### config.mk
export PLATFORM = asap7
export DESIGN_NAME = instr_fetch
export DESIGN_NICKNAME = d
export VERILOG_FILES = /design/src/rtl/instr_fetch.sv
export SDC_FILE = /design/constraint.sdc
export NUM_CORES = 1
export LEC_CHECK = 0
export BUFFER_PORTS_ARGS = -buffer_cell BUFx2_ASAP7_75t_R
export CAP_MARGIN = 20
export CORE_UTILIZATION = 47
export CORNER = BC
export DETAILED_ROUTE_END_ITERATION = 8
export PLACE_DENSITY = 0.69
export RECOVER_POWER = 25
export SKIP_CTS_REPAIR_TIMING = 1
export SYNTH_ARGS = -nofsm -noshare
export SYNTH_HDL_FRONTEND = slang
export SYNTH_SLANG_ARGS = --single-unit
export TNS_END_PERCENT = 30
### constraint.sdc
# times in ps, capacitances in fF
create_clock -name clk -period 184 [get_ports clk]
set_input_delay 9.2 -clock clk [delete_from_list [all_inputs] [get_ports clk]]
set_output_delay 9.2 -clock clk [all_outputs]
set_load 3 [all_outputs]
### src/rtl/instr_fetch.sv
// -----------------------------------------------------------------------------
// instr_fetch
//   Fetch stage in front of the opcode decoder. Owns the PC, fetches 32-bit
//   words from instruction memory over a req/ack handshake and hands each
//   word, with its PC, to decode through if_valid/stall. A one-entry skid
//   buffer catches a word that returns while decode is stalled. redirect
//   steers the PC on a taken branch/jump.
//
//   Optional feature: define FETCH_OPCODE_CHECK_EN to register an
//   illegal-opcode flag alongside each delivered word. Without it,
//   if_illegal is tied low.
//
// Ports
//   clk, rst_n       clock (rising edge), asynchronous active-low reset
//   imem_req/addr    fetch request and address (registered sources only)
//   imem_ack/rdata   completion and instruction word
//   redirect_valid   refetch from redirect_pc (beats stall and ack)
//   stall            decode cannot accept; outputs hold
//   if_valid/instr/pc/op/illegal   word presented to decode
//
// state | meaning
// ------+-----------------------------------------------------------
// FETCH | request outstanding at pc (once out of reset)
// FULL  | output and skid both occupied, no request
// DRAIN | request at a stale address in flight after redirect; data dropped
// -----------------------------------------------------------------------------
module instr_fetch #(
    parameter int                ADDR_W   = 32,
    parameter logic [ADDR_W-1:0] RESET_PC = '0,
    parameter int                PC_STEP  = 4
) (
    input  logic              clk,
    input  logic              rst_n,
    output logic              imem_req,
    output logic [ADDR_W-1:0] imem_addr,
    input  logic              imem_ack,
    input  logic [31:0]       imem_rdata,
    input  logic              redirect_valid,
    input  logic [ADDR_W-1:0] redirect_pc,
    input  logic              stall,
    output logic              if_valid,
    output logic [31:0]       if_instr,
    output logic [ADDR_W-1:0] if_pc,
    output logic [5:0]        if_op,
    output logic              if_illegal
);

    typedef enum logic [1:0] {
        ST_FETCH = 2'd0,
        ST_FULL  = 2'd1,
        ST_DRAIN = 2'd2
    } state_t;

    state_t            state;
    state_t            state_nxt;
    logic              req_en;      // holds off the first request until after reset release
    logic [ADDR_W-1:0] pc;
    logic [ADDR_W-1:0] drain_addr;
    logic [31:0]       skid_instr;
    logic [ADDR_W-1:0] skid_pc;

    logic              ack_taken;
    logic              out_free;
    logic              load_fetch;
    logic              load_skid;
    logic              fill_skid;
    logic              drop_out;
    logic [31:0]       load_instr;
    logic [ADDR_W-1:0] load_pc;
    logic [ADDR_W-1:0] pc_inc;

    assign ack_taken  = imem_req && imem_ack;
    assign out_free   = !if_valid || !stall;
    assign pc_inc     = pc + ADDR_W'(PC_STEP);

    assign load_fetch = !redirect_valid && (state == ST_FETCH) && ack_taken && out_free;
    assign fill_skid  = !redirect_valid && (state == ST_FETCH) && ack_taken && !out_free;
    assign load_skid  = !redirect_valid && (state == ST_FULL) && !stall;
    assign drop_out   = redirect_valid || (if_valid && !stall && !load_fetch && !load_skid);

    assign load_instr = load_skid ? skid_instr : imem_rdata;
    assign load_pc    = load_skid ? skid_pc    : pc;

    // state register
    always_ff @(posedge clk or negedge rst_n) begin
        if (!rst_n) begin
            state <= ST_FETCH;
        end else begin
            state <= state_nxt;
        end
    end

    // next state
    always_comb begin
        state_nxt = state;
        case (state)
            ST_FETCH: begin
                if (redirect_valid) begin
                    // An unacked request must finish before the new target goes out.
                    state_nxt = (imem_req && !imem_ack) ? ST_DRAIN : ST_FETCH;
                end else if (fill_skid) begin
                    state_nxt = ST_FULL;
                end
            end
            ST_FULL: begin
                if (redirect_valid || !stall) begin
                    state_nxt = ST_FETCH;
                end
            end
            ST_DRAIN: begin
                // The stale request completes on ack even if another redirect lands.
                if (imem_ack) begin
                    state_nxt = ST_FETCH;
                end
            end
            default: state_nxt = ST_FETCH;
        endcase
    end

    // outputs: decoded from registers only
    always_comb begin
        imem_req  = req_en && (state != ST_FULL);
        imem_addr = (state == ST_DRAIN) ? drain_addr : pc;
    end

    always_ff @(posedge clk or negedge rst_n) begin
        if (!rst_n) begin
            req_en     <= 1'b0;
            pc         <= RESET_PC;
            drain_addr <= RESET_PC;
            skid_instr <= '0;
            skid_pc    <= '0;
            if_valid   <= 1'b0;
            if_instr   <= '0;
            if_pc      <= '0;
        end else begin
            req_en <= 1'b1;

            if (redirect_valid) begin
                pc <= redirect_pc;
            end else if ((state == ST_FETCH) && ack_taken) begin
                pc <= pc_inc;
            end

            if (redirect_valid && (state == ST_FETCH)) begin
                drain_addr <= pc;
            end

            if (fill_skid) begin
                skid_instr <= imem_rdata;
                skid_pc    <= pc;
            end

            if (load_fetch || load_skid) begin
                if_valid <= 1'b1;
                if_instr <= load_instr;
                if_pc    <= load_pc;
            end else if (drop_out) begin
                if_valid <= 1'b0;
            end
        end
    end

    assign if_op = if_instr[31:26];

`ifdef FETCH_OPCODE_CHECK_EN
    function automatic logic op_illegal(input logic [5:0] op);
        case (op)
            6'd0, 6'd1, 6'd2, 6'd3, 6'd4,
            6'd10, 6'd11, 6'd12, 6'd13, 6'd14,
            6'd20, 6'd21, 6'd30, 6'd31: op_illegal = 1'b0;
            default:                    op_illegal = 1'b1;
        endcase
    endfunction

    always_ff @(posedge clk or negedge rst_n) begin
        if (!rst_n) begin
            if_illegal <= 1'b0;
        end else if (load_fetch || load_skid) begin
            if_illegal <= op_illegal(load_instr[31:26]);
        end else if (drop_out) begin
            if_illegal <= 1'b0;
        end
    end
`else
    assign if_illegal = 1'b0;
`endif

endmodule
## Word level (Yosys, flattened, before mapping)

Cells that the tools add are included.

- Flip-flop bits (word level): 196
- Output and inout bits: 105

- Add/sub/neg operators: 1
- Eq/ne operators: 6
- Multiplexer cells: 13
- Reduce and logical (&&, ||, !) cells: 29

Operators by type and width:

| kind | count |
|---|---|
| 32-bit 2-to-1 mux | 5 |
| 32-bit by 3-bit adder with 32-bit output, second input constant | 1 |
| 1-bit logical AND | 14 |
| 2-bit 2-to-1 mux | 5 |
| 1-bit zero test | 7 |
| 2-bit case mux with 3 select lines | 1 |
| 1-bit logical OR | 4 |
| 2-bit by 1-bit != test with 1-bit output, second input constant | 2 |
| 2-bit nonzero test | 2 |
| 3-bit != test, second input constant | 1 |
| 3-bit AND reduction | 1 |
| 2-bit by 1-bit equality test with 1-bit output, second input constant | 1 |
| 2-bit equality test, second input constant | 1 |
| 2-bit zero test | 1 |
| 1-bit 2-to-1 mux | 2 |
| 2-bit != test, second input constant | 1 |

## Longest topological paths before layout

Gate-level depths: netlist of the first run.

- Depth in word-level cells: 11
- Mapped depth: 7

## Least setup slack after synthesis of the first run

No wires, ideal clock.

- Kind: reg2reg
- Start: reg state[1]
- End: reg if_pc[10]
- Setup time: 14.7 ps
- Arrival time: 192.9 ps
- Path slack: -23.7 ps
- Cell stages (with the launch flop): 8
- Cells stage by stage: DFFASRHQNx1 > INVx1 > OR4x1 > BUFx2 > OAI21x1 > BUFx2 > BUFx2 > AO31x2

- Word-level cells in the longest chain between the ends: 6

RTL lines:

| element | RTL line | text |
|---|---|---|
| start: declaration | 54 | `state_t state;` |
| start signal: assignment | 89 | `state <= state_nxt;` |
| 2-bit by 1-bit != test with 1-bit output | 122 | `imem_req = req_en && (state != ST_FULL);` |
| 1-bit logical AND | 122 |  |
| 1-bit logical AND | 72 | `assign ack_taken = imem_req && imem_ack;` |
| 1-bit logical AND (2 in a row) | 76 | `assign load_fetch = !redirect_valid && (state == ST_FETCH) && ack_taken && out_free;` |
| 1-bit logical OR | 154 | `if (load_fetch \|\| load_skid) begin` |
| end signal: assignment | 157 | `if_pc <= load_pc;` |
| end: declaration | 43 | `output logic [ADDR_W-1:0] if_pc,` |

Parallel ways exist; a longest one is shown, timed or not.
A chain may end at the register's enable or synchronous reset.

## Worst setup path in the final report of the first run

- Start: reg state[1]
- End: out imem_addr[27]

- Word-level cells in the longest chain between the ends: 2

RTL lines:

| element | RTL line | text |
|---|---|---|
| 2-bit equality test | 123 | `imem_addr = (state == ST_DRAIN) ? drain_addr : pc;` |
| 32-bit 2-to-1 mux | 123 |  |
| end: declaration | 35 | `output logic [ADDR_W-1:0] imem_addr,` |

No other way between the ends.

==> results.sh, run 1 <==
export IMPL_ir_worst_vdd_uv=9500
export IMPL_wl_m2_mm=1.49
export IMPL_worstSetupEndpointType="primary output"
export IMPL_cp_data_required_time_ps=175
export IMPL_crit_path_max_incr_delay_ps=44
export IMPL_hold_viol=0
export IMPL_dp_hpwl_mm=2.85
export IMPL_p_int_uw=3260
export IMPL_p_clk_share_pct=25.5
export IMPL_wl_m4_um=581
export IMPL_drive_gt1_share_pct=46.3
export IMPL_ys_flop_type="DFFASRHQNx1"
export IMPL_leakagePower_uw=0.118
export IMPL_ios=174
export IMPL_viasPerCell=7.33
export IMPL_synthTopCellsByArea="DFFASRHQNx1 (44%), AOI21x1 (6.5%), BUFx2 (5.6%), OAI21x1 (5.6%), AO31x2 (5.0%)"
export IMPL_rows=69
export IMPL_status="finished with violations"
export IMPL_synth_seq_area_share_pct=44.2
export IMPL_cts_root_buffer="BUFx4"
export IMPL_synth_distinct_cells=39
export IMPL_die_x_um=20.9
export IMPL_diodes=0
export IMPL_grt_pass1_wl_mm=6.21
export IMPL_wl_per_cell_um=2.25
export IMPL_wirelength_mm=4.36
export IMPL_grt_pass1_vias=11486
export IMPL_grt_use_total_pct=11.1
export IMPL_drv_cap=0
export IMPL_combPwrFrac_pct=34.7
export IMPL_die_y_um=20.9
export IMPL_p_seq_share_pct=39.9
export IMPL_start_kind="flip-flop"
export IMPL_cp_top_family="buffers and inverters"
export IMPL_cp_arrival_ps=219
export IMPL_clk_latency_ps=68
export IMPL_path_class="flip-flop to primary output"
export IMPL_tightest_slew_ps=256
export IMPL_path_buf_inv=5
export IMPL_port_buffers=172
export IMPL_grt_ovfl_total=0
export IMPL_htree_levels=4
export IMPL_drc=0
export IMPL_drtIter0Drc=299
export IMPL_clock_sinks=196
export IMPL_cts_tree="done"
export IMPL_start_util_pct=47.8
export IMPL_slew_headroom_pct=20.1
export IMPL_worst_slack_ps=-44.1
export IMPL_fin_worst_skew_ps=5.73
export IMPL_syn_to_final_growth_pct=32.8
export IMPL_synth_warnings=1
export IMPL_hold_class="input port to flip-flop"
export IMPL_yosysTopAreaCellShare_pct=44.2
export IMPL_rsz0062_at_grt="true"
export IMPL_yosysTopAreaCell="DFFASRHQNx1"
export IMPL_core_um2=351
export IMPL_cts_clk_slew_worst_paths_ps=14
export IMPL_grt_max_degree=67
export IMPL_design_die_area_um2=437
export IMPL_gp_congestion=0.586
export IMPL_synth_area_per_cell_um2=0.146
export IMPL_fill_cells=1698
export IMPL_cts_path_max_buffers=2
export IMPL_switchingPower_uw=1690
export IMPL_ys_seq_elements=196
export IMPL_ff_latch_area_um2=74.3
export IMPL_dp_slack_ps=-14.9
export IMPL_final_area_um2=223
export IMPL_drt_pass1_iterations=4
export IMPL_crit_slowest_cell="DFFASRHQNx1"
export IMPL_async_flop_share_pct=100
export IMPL_wl_m3_mm=2.17
export IMPL_numCtsBuffers=17
export IMPL_netlist_area_um2=168
export IMPL_fin_nets=1852
export IMPL_drv_slew=0
export IMPL_route_vias_total=14177
export IMPL_sw_frac_of_total_pct=34.2
export IMPL_setup_viol=159
export IMPL_p_per_area_nw_per_um2=22200
export IMPL_max_freq_ghz=4.38
export IMPL_syn_instance_count=1147
export IMPL_period_share_pct=124
export IMPL_crit_chain="BUFx3 > INVx2 > BUFx6f > BUFx12f > AND3x1 > AOI21x1 > BUFx3"
export IMPL_multi_input_area_um2=78.3
export IMPL_ant_nets=0
export IMPL_worst_path_max_fanout=20
export IMPL_placed_area_um2=195
export IMPL_finalCriticalPeriod_ps=228
export IMPL_violations="negative setup slack"
export IMPL_path_common_cell="BUFx3"
==> power groups by stage <==
stage / logic [uW] / registers (uW) / clock network (uW)
2_1_floorplan: 1150 / 1980 / 0
3_3_place_gp: 1530 / 2000 / 0
3_5_place_dp: 1550 / 2010 / 0
4_1_cts: 1550 / 1970 / 1270
5_1_grt: 1790 / 1990 / 1310
6_report: 1710 / 1970 / 1260
==> worst reg2reg max path: cells and delay by family, from the launching register on <==
kind | cells | stage delay (ps)
compound gates | 2 | 54
simple gates | 1 | 35
flops | 1 | 51
buf+inv | 3 | 59
==> flip-flops by register name (all words and copies together), names as in the netlist <==
register    count
pc             32
if_instr       32
if_pc          32
req_en          1
skid_instr     32
drain_addr     32
if_valid        1
skid_pc        32
state           2
==> area by class of cell <==
class	instances	share of cell area (%)
multi-input combinational	699	35.1
tie	198	3.88
timing repair buffer	564	21.3
tap	138	1.80
sequential	196	33.3
inverter	107	2.10
clock buffer	18	1.59
clock inverter	13	0.876
==> synth_stat cells, types with 2 or more instances <==
master,count
BUFx3,8
BUFx2,130
OR4x1,26
INVx1,107
OA211x2,71
AO22x1,7
DFFASRHQNx1,196
AOI221x1,2
NAND2x1,77
NOR3x1,4
AND4x1,3
AND2x2,48
OA21x2,44
NOR2x1,9
OA221x2,2
OR4x2,2
OR3x1,44
XOR2x2,4
AND3x1,36
AOI21x1,94
OR2x2,10
OR5x1,47
AO21x1,44
AO31x2,36
BUFx6f,3
OAI21x1,80
==> cell usage in the layout, fill, tap and decap left out, types with 46 or more instances in the layout <==
cell	synthesis	layout
AND2x2	48	47
NAND2x1	77	74
OR5x1	47	46
AOI21x1	94	94
BUFx3	8	122
DFFASRHQNx1	196	196
OAI21x1	80	80
INVx1	107	106
BUFx2	130	391
OA211x2	71	71
TIEHIx1	1	197
==> worst paths after layout <==
| check | endpoint | startpoint | cells after the start | slack, ps |
|---|---|---|---|---|
| worst max-delay path | imem_addr[27] | state[1] | 7 | -44 |
| min in group asynchronous | pc[23] | rst_n | 6 | 8 |
| worst max register to register | if_instr[15] | req_en | 6 | -20 |
| worst min-delay path | pc[30] | redirect_pc[30] | 7 | 1 |
| worst min register to register | skid_instr[29] | skid_instr[29] | 1 | 37 |
| max in group asynchronous | if_instr[15] | rst_n | 7 | 42 |
==> cell families (layout without fill, tap and decap cells) <==
kind of cell	Yosys count	in the layout	share of synthesized area, %
AO/OA/AOI/OAI	385	385	28.5
XOR/XNOR	5	5	0.477
buffers and inverters	250	702	9.33
flip-flops	196	196	44.2
other	2	198	0.0521
AND/OR/NAND/NOR	309	309	17.4
==> metal layers <==
layer / global-route usage, % / share of wire, % / up-vias
M5: 2.67 / 2.6 / 2
M4: 2.83 / 13 / 150
M2: 27.5 / 34 / 7769
M3: 21.6 / 50 / 1176
M1: - / - / 5080
M7: 0 / 0 / -
M6: 0 / 0.046 / 0
==> metrics by stage <==
step                      util (%)  total power, uW  std cells  hold WS (ps)  setup TNS [ps]
after floorplan                  -             3130       1343         -7.70            -459
after global placement        55.5             3530       1632          19.0            -397
after detailed placement      55.5             3550       1632          19.2            -514
after CTS                     57.0             4790       1663         -56.6           -2839
after global routing          63.5             5090       1933       -0.0782           -3186
final                         63.5             4950       1933          1.10           -2457
(Power assumes the default switching activity.)
==> run 2, diff against run 1 <==
--- a/config.mk
+++ b/config.mk
@@ -8,4 +8,5 @@
 export BUFFER_PORTS_ARGS = -buffer_cell BUFx2_ASAP7_75t_R
 export CAP_MARGIN = 20
+export CORE_MARGIN = 1
 export CORE_UTILIZATION = 47
 export CORNER = BC
==> constraint.sdc (replaced) <==
# times in ps, capacitances in fF
create_clock -name clk -period 184 [get_ports clk]
set_input_delay 27.6 -clock clk [delete_from_list [all_inputs] [get_ports clk]]
set_output_delay 27.6 -clock clk [all_outputs]
set_load 3 [all_outputs]
==> results.sh, run 2 (synthesized netlist as in run 1, its figures left out) <==
export IMPL_status="finished with violations"
export IMPL_violations="negative setup slack"
export IMPL_fin_nets=1756
export IMPL_tightest_slew_ps=137
export IMPL_syn_to_final_growth_pct=30.0
export IMPL_core_um2=351
export IMPL_period_share_pct=136
export IMPL_ios=174
export IMPL_hold_class="input port to flip-flop"
export IMPL_gp_congestion=0.568
export IMPL_final_cells=1838
export IMPL_worst_path_max_fanout=20
export IMPL_wl_per_cell_um=2.34
export IMPL_route_vias_total=13747
export IMPL_viasPerCell=7.48
export IMPL_crit_slowest_cell="DFFASRHQNx1"
export IMPL_max_freq_ghz=4.01
export IMPL_design_die_area_um2=437
export IMPL_place_inst=1635
export IMPL_ff_latch_area_um2=74.3
export IMPL_final_common_cell="BUFx2"
export IMPL_hold_ws_ps=4.42
export IMPL_setup_worst_path_start="state[1]"
export IMPL_fin_worst_skew_ps=5.25
export IMPL_r2r_setup_slack_ps=-31
export IMPL_r2r_end="if_instr[17]"
export IMPL_dp_hpwl_mm=2.90
export IMPL_cts_clk_slew_worst_paths_ps=17
export IMPL_grt_pass1_vias=11484
export IMPL_leakagePower_uw=0.117
export IMPL_drtIter0Drc=233
export IMPL_setup_viol=189
export IMPL_start_kind="flip-flop"
export IMPL_drive_gt1_share_pct=43.4
export IMPL_multi_input_area_um2=78.4
export IMPL_drv_slew=0
export IMPL_final_cell_mix="BUFx2 (297), TIEHIx1 (197), DFFASRHQNx1 (196)"
export IMPL_finalPower_uw=4950
export IMPL_grt_use_total_pct=11.0
export IMPL_crit_path_max_incr_delay_ps=53
export IMPL_die_y_um=20.9
export IMPL_cts_root_buffer="BUFx4"
export IMPL_fill_cells=1810
export IMPL_finalCriticalPeriod_ps=249
export IMPL_drc=0
export IMPL_worst_slack_ps=-65.3
export IMPL_clk_latency_ps=67
export IMPL_numCtsBuffers=17
export IMPL_ir_worst_vdd_uv=9240
export IMPL_die_x_um=20.9
export IMPL_placed_area_um2=196
export IMPL_min_to="pc[16]"
export IMPL_reg2reg_depth=6
export IMPL_slew_headroom_pct=57.2
export IMPL_reg2reg_from="state[1]"
export IMPL_rsz0062_at_grt="true"
export IMPL_crit_chain="INVx2 > BUFx6f > NAND2x2 > BUFx12f > AOI21x1 > BUFx3"
export IMPL_grt_ovfl_total=0
export IMPL_cts_path_max_buffers=2
export IMPL_drt_pass1_iterations=4
export IMPL_diodes=0
export IMPL_drv_cap=0
export IMPL_worstSetupEndpointType="primary output"
export IMPL_hold_viol=0
export IMPL_p_per_area_nw_per_um2=22700
export IMPL_htree_levels=4
export IMPL_min_delay_start="redirect_pc[16]"
export IMPL_clock_sinks=196
export IMPL_grt_max_degree=49
export IMPL_port_buffers=172
export IMPL_whs_path_depth=5
export IMPL_cp_arrival_ps=222
export IMPL_grt_pass1_wl_mm=6.18
export IMPL_ant_nets=0
export IMPL_final_area_um2=218
export IMPL_path_class="flip-flop to primary output"
export IMPL_cp_data_required_time_ps=156
export IMPL_wirelength_mm=4.31
export IMPL_start_util_pct=47.8
export IMPL_rows=69
export IMPL_cts_tree="done"
-- run 2: cell types whose count changed in the layout (fill, tap and decap cells not counted), sizes merged --
cell | previous run | this run
CKINVDC | 3 | 8
INV | 117 | 113
BUF | 582 | 486
-- run 2: cell type report --
type,instances,share of cell area [%]
Inverter,107,2.15
Tap cell,138,1.84
Multi-Input combinational cell,699,35.9
Timing Repair Buffer,468,19.0
Tie cell,198,3.97
Sequential cell,196,34.0
Clock inverter,14,1.47
Clock buffer,18,1.65
-- run 2: worst max-delay path, delay by kind of cell, from the launching register on --
family / cells / cell delay (ps)
AND/OR/NAND/NOR: 1 / 11
AO/OA/AOI/OAI: 1 / 14
buffers and inverters: 4 / 65
flip-flops: 1 / 53
-- run 2: per-stage QoR --
stage | setup TNS, ps | utilization, % | setup WS [ps]
after global placement | -543 | 55.7 | -12.7
final | -4594 | 62.2 | -65.3
after detailed placement | -736 | 55.7 | -13.7
after floorplan | -598 | - | -19.9
after CTS | -3744 | 57.7 | -81.6
after global routing | -5414 | 62.2 | -72.5
-- run 2: where the power goes --
group	total (uW)	leakage [uW]	switching [uW]	internal, uW
clock	1320	0.00471	704	618
sequential	1970	0.0234	173	1800
combinational	1660	0.0887	842	820
total	4950	0.117	1720	3230
-- run 2: routing by layer --
metal | track usage (%) | up-vias | wire length, um
M7 | 0.0517 | - | 0
M6 | 0 | 0 | 0
M5 | 2.15 | 0 | 118
M4 | 3.39 | 144 | 558
M3 | 21.5 | 1112 | 2130
M2 | 27.0 | 7602 | 1490
M1 | - | 4889 | -
-- run 2: worst max path at each step --
stage / to / cells after the start
floorplan: pc[21] / 7
detailed placement: if_pc[30] / 5
finish: imem_addr[26] / 6
global route: imem_addr[3] / 6
global placement: pc[29] / 5
CTS: imem_addr[11] / 6
==> run 3, diff against run 2 <==
Settings changed: CTS_BUF_LIST set to BUFx4_ASAP7_75t_R.
==> results.sh, run 3 (synthesized netlist as in run 1, its figures left out) <==
export IMPL_grt_ovfl_total=0
export IMPL_clock_sinks=196
export IMPL_numCtsBuffers=17
export IMPL_cts_clk_slew_worst_paths_ps=27
export IMPL_cp_endpoint="imem_addr[26]"
export IMPL_drive_gt1_share_pct=43.0
export IMPL_ir_worst_vdd_uv=7640
export IMPL_final_area_um2=216
export IMPL_crit_slowest_cell="DFFASRHQNx1"
export IMPL_violations="negative setup slack"
export IMPL_grt_max_degree=49
export IMPL_worst_path_max_fanout=20
export IMPL_dp_hpwl_mm=2.90
export IMPL_r2r_setup_slack_ps=-35
export IMPL_cts_root_buffer="BUFx4"
export IMPL_finalPower_uw=4580
export IMPL_crit_path_max_incr_delay_ps=55
export IMPL_wirelength_mm=4.24
export IMPL_clk_latency_ps=61
export IMPL_core_um2=351
export IMPL_grt_pass1_wl_mm=6.15
export IMPL_rsz0062_at_grt="true"
export IMPL_hold_ws_ps=4.26
export IMPL_tightest_slew_ps=133
export IMPL_slew_headroom_pct=58.4
export IMPL_cp_data_required_time_ps=156
export IMPL_drv_cap=0
export IMPL_cp_arrival_ps=219
export IMPL_cp_top_family="buffers and inverters"
export IMPL_diodes=0
export IMPL_p_int_uw=2900
export IMPL_drtIter0Drc=270
export IMPL_ant_nets=0
export IMPL_period_share_pct=134
export IMPL_crit_chain="INVx2 > BUFx6f > NAND2x2 > BUFx12f > AOI21x1 > BUFx3"
export IMPL_viasPerCell=7.44
export IMPL_switchingPower_uw=1670
export IMPL_final_cell_mix="BUFx2 (291), TIEHIx1 (197), DFFASRHQNx1 (196)"
export IMPL_p_clk_share_pct=21.0
export IMPL_setup_worst_path_start="state[1]"
export IMPL_wl_per_cell_um=2.32
export IMPL_multi_input_area_um2=78.4
export IMPL_fin_nets=1748
export IMPL_htree_levels=4
export IMPL_reg2reg_from="state[1]"
export IMPL_wl_m3_mm=2.11
export IMPL_p_seq_share_pct=42.9
export IMPL_whs_path_depth=4
export IMPL_setup_viol=183
export IMPL_die_y_um=20.9
export IMPL_cts_tree="done"
export IMPL_path_buf_inv=4
export IMPL_utilization_pct=61.5
export IMPL_worst_slack_ps=-63.0
export IMPL_rows=69
export IMPL_start_util_pct=47.8
export IMPL_max_freq_ghz=4.05
export IMPL_placed_area_um2=196
export IMPL_fin_worst_skew_ps=6.07
export IMPL_drv_slew=0
export IMPL_syn_to_final_growth_pct=28.5
export IMPL_path_depth=6
export IMPL_status="finished with violations"
export IMPL_wl_m4_um=540
export IMPL_path_class="flip-flop to primary output"
export IMPL_worstSetupEndpointType="primary output"
export IMPL_wl_m2_mm=1.48
export IMPL_sw_frac_of_total_pct=36.6
export IMPL_ios=174
export IMPL_drc=0
export IMPL_design_die_area_um2=437
export IMPL_p_per_area_nw_per_um2=21200
export IMPL_grt_use_total_pct=11.0
export IMPL_finalCriticalPeriod_ps=247
export IMPL_leakagePower_uw=0.114
export IMPL_hold_viol=0
export IMPL_gp_congestion=0.568
export IMPL_reg2reg_depth=8
export IMPL_ff_latch_area_um2=74.3
export IMPL_hold_class="input port to flip-flop"
export IMPL_port_buffers=172
export IMPL_r2r_end="if_pc[20]"
export IMPL_grt_pass1_vias=11400
export IMPL_drt_pass1_iterations=4
export IMPL_cts_path_max_buffers=2
export IMPL_start_kind="flip-flop"
export IMPL_final_common_cell="BUFx2"
export IMPL_combPwrFrac_pct=36.1
export IMPL_fill_cells=1803
export IMPL_route_vias_total=13623
export IMPL_die_x_um=20.9
[run 3: changes by cell type in the layout (fill, tap and decap cells not counted), sizes merged]
cell  before  now
INV      113  114
BUF      486  477
[run 3: how the worst min path moves through the flow]
stage                    start       endpoint  slack, ps
6_report       redirect_pc[12]         pc[12]          4
5_1_grt        redirect_pc[12]         pc[12]        0.5
4_1_cts                  rst_n         pc[23]        -28
3_5_place_dp     skid_instr[7]  skid_instr[7]         37
3_3_place_gp     skid_instr[5]  skid_instr[5]         37
2_1_floorplan            rst_n  drain_addr[0]         11
[run 3: power by group through the flow]
stage,registers (uW),clock network (uW),logic (uW)
after floorplan,1980,0,1150
after global placement,2000,0,1540
after detailed placement,2000,0,1560
after CTS,1960,964,1560
after global routing,1980,1000,1720
final,1960,960,1650
[run 3: per-stage QoR]
step	instances	worst slack, ps	setup TNS, ps
after CTS	1667	-78.0	-3578
after floorplan	1343	-19.9	-598
final	1830	-63.0	-4397
after global placement	1635	-12.7	-543
after detailed placement	1635	-13.7	-736
after global routing	1830	-69.9	-5183
[run 3: area by class of cell]
class	count	share of cell area (%)
multi-input cells	699	36.3
flip-flops and latches	196	34.4
repair buffers	460	18.9
tie cells	198	4.01
inverters	107	2.18
well taps	138	1.86
clock inverters	15	1.51
clock buffers	17	0.804
[run 3: per-layer routing]
layer  GRT usage, %  share of wire [%]
M5             2.37                2.6
M3             21.5                 50
M4             3.00                 13
M6                0                  0
M7                0                  0
M2             26.9                 35
[run 3: worst reg2reg max path, stage delays in order, from the launching register on]
cell,delay [ps]
DFFASRHQNx1,55
INVx2,12
BUFx3,15
OR4x2,41
OAI21x1,12
BUFx6f,19
BUFx3,17
BUFx12f,13
AO31x2,21
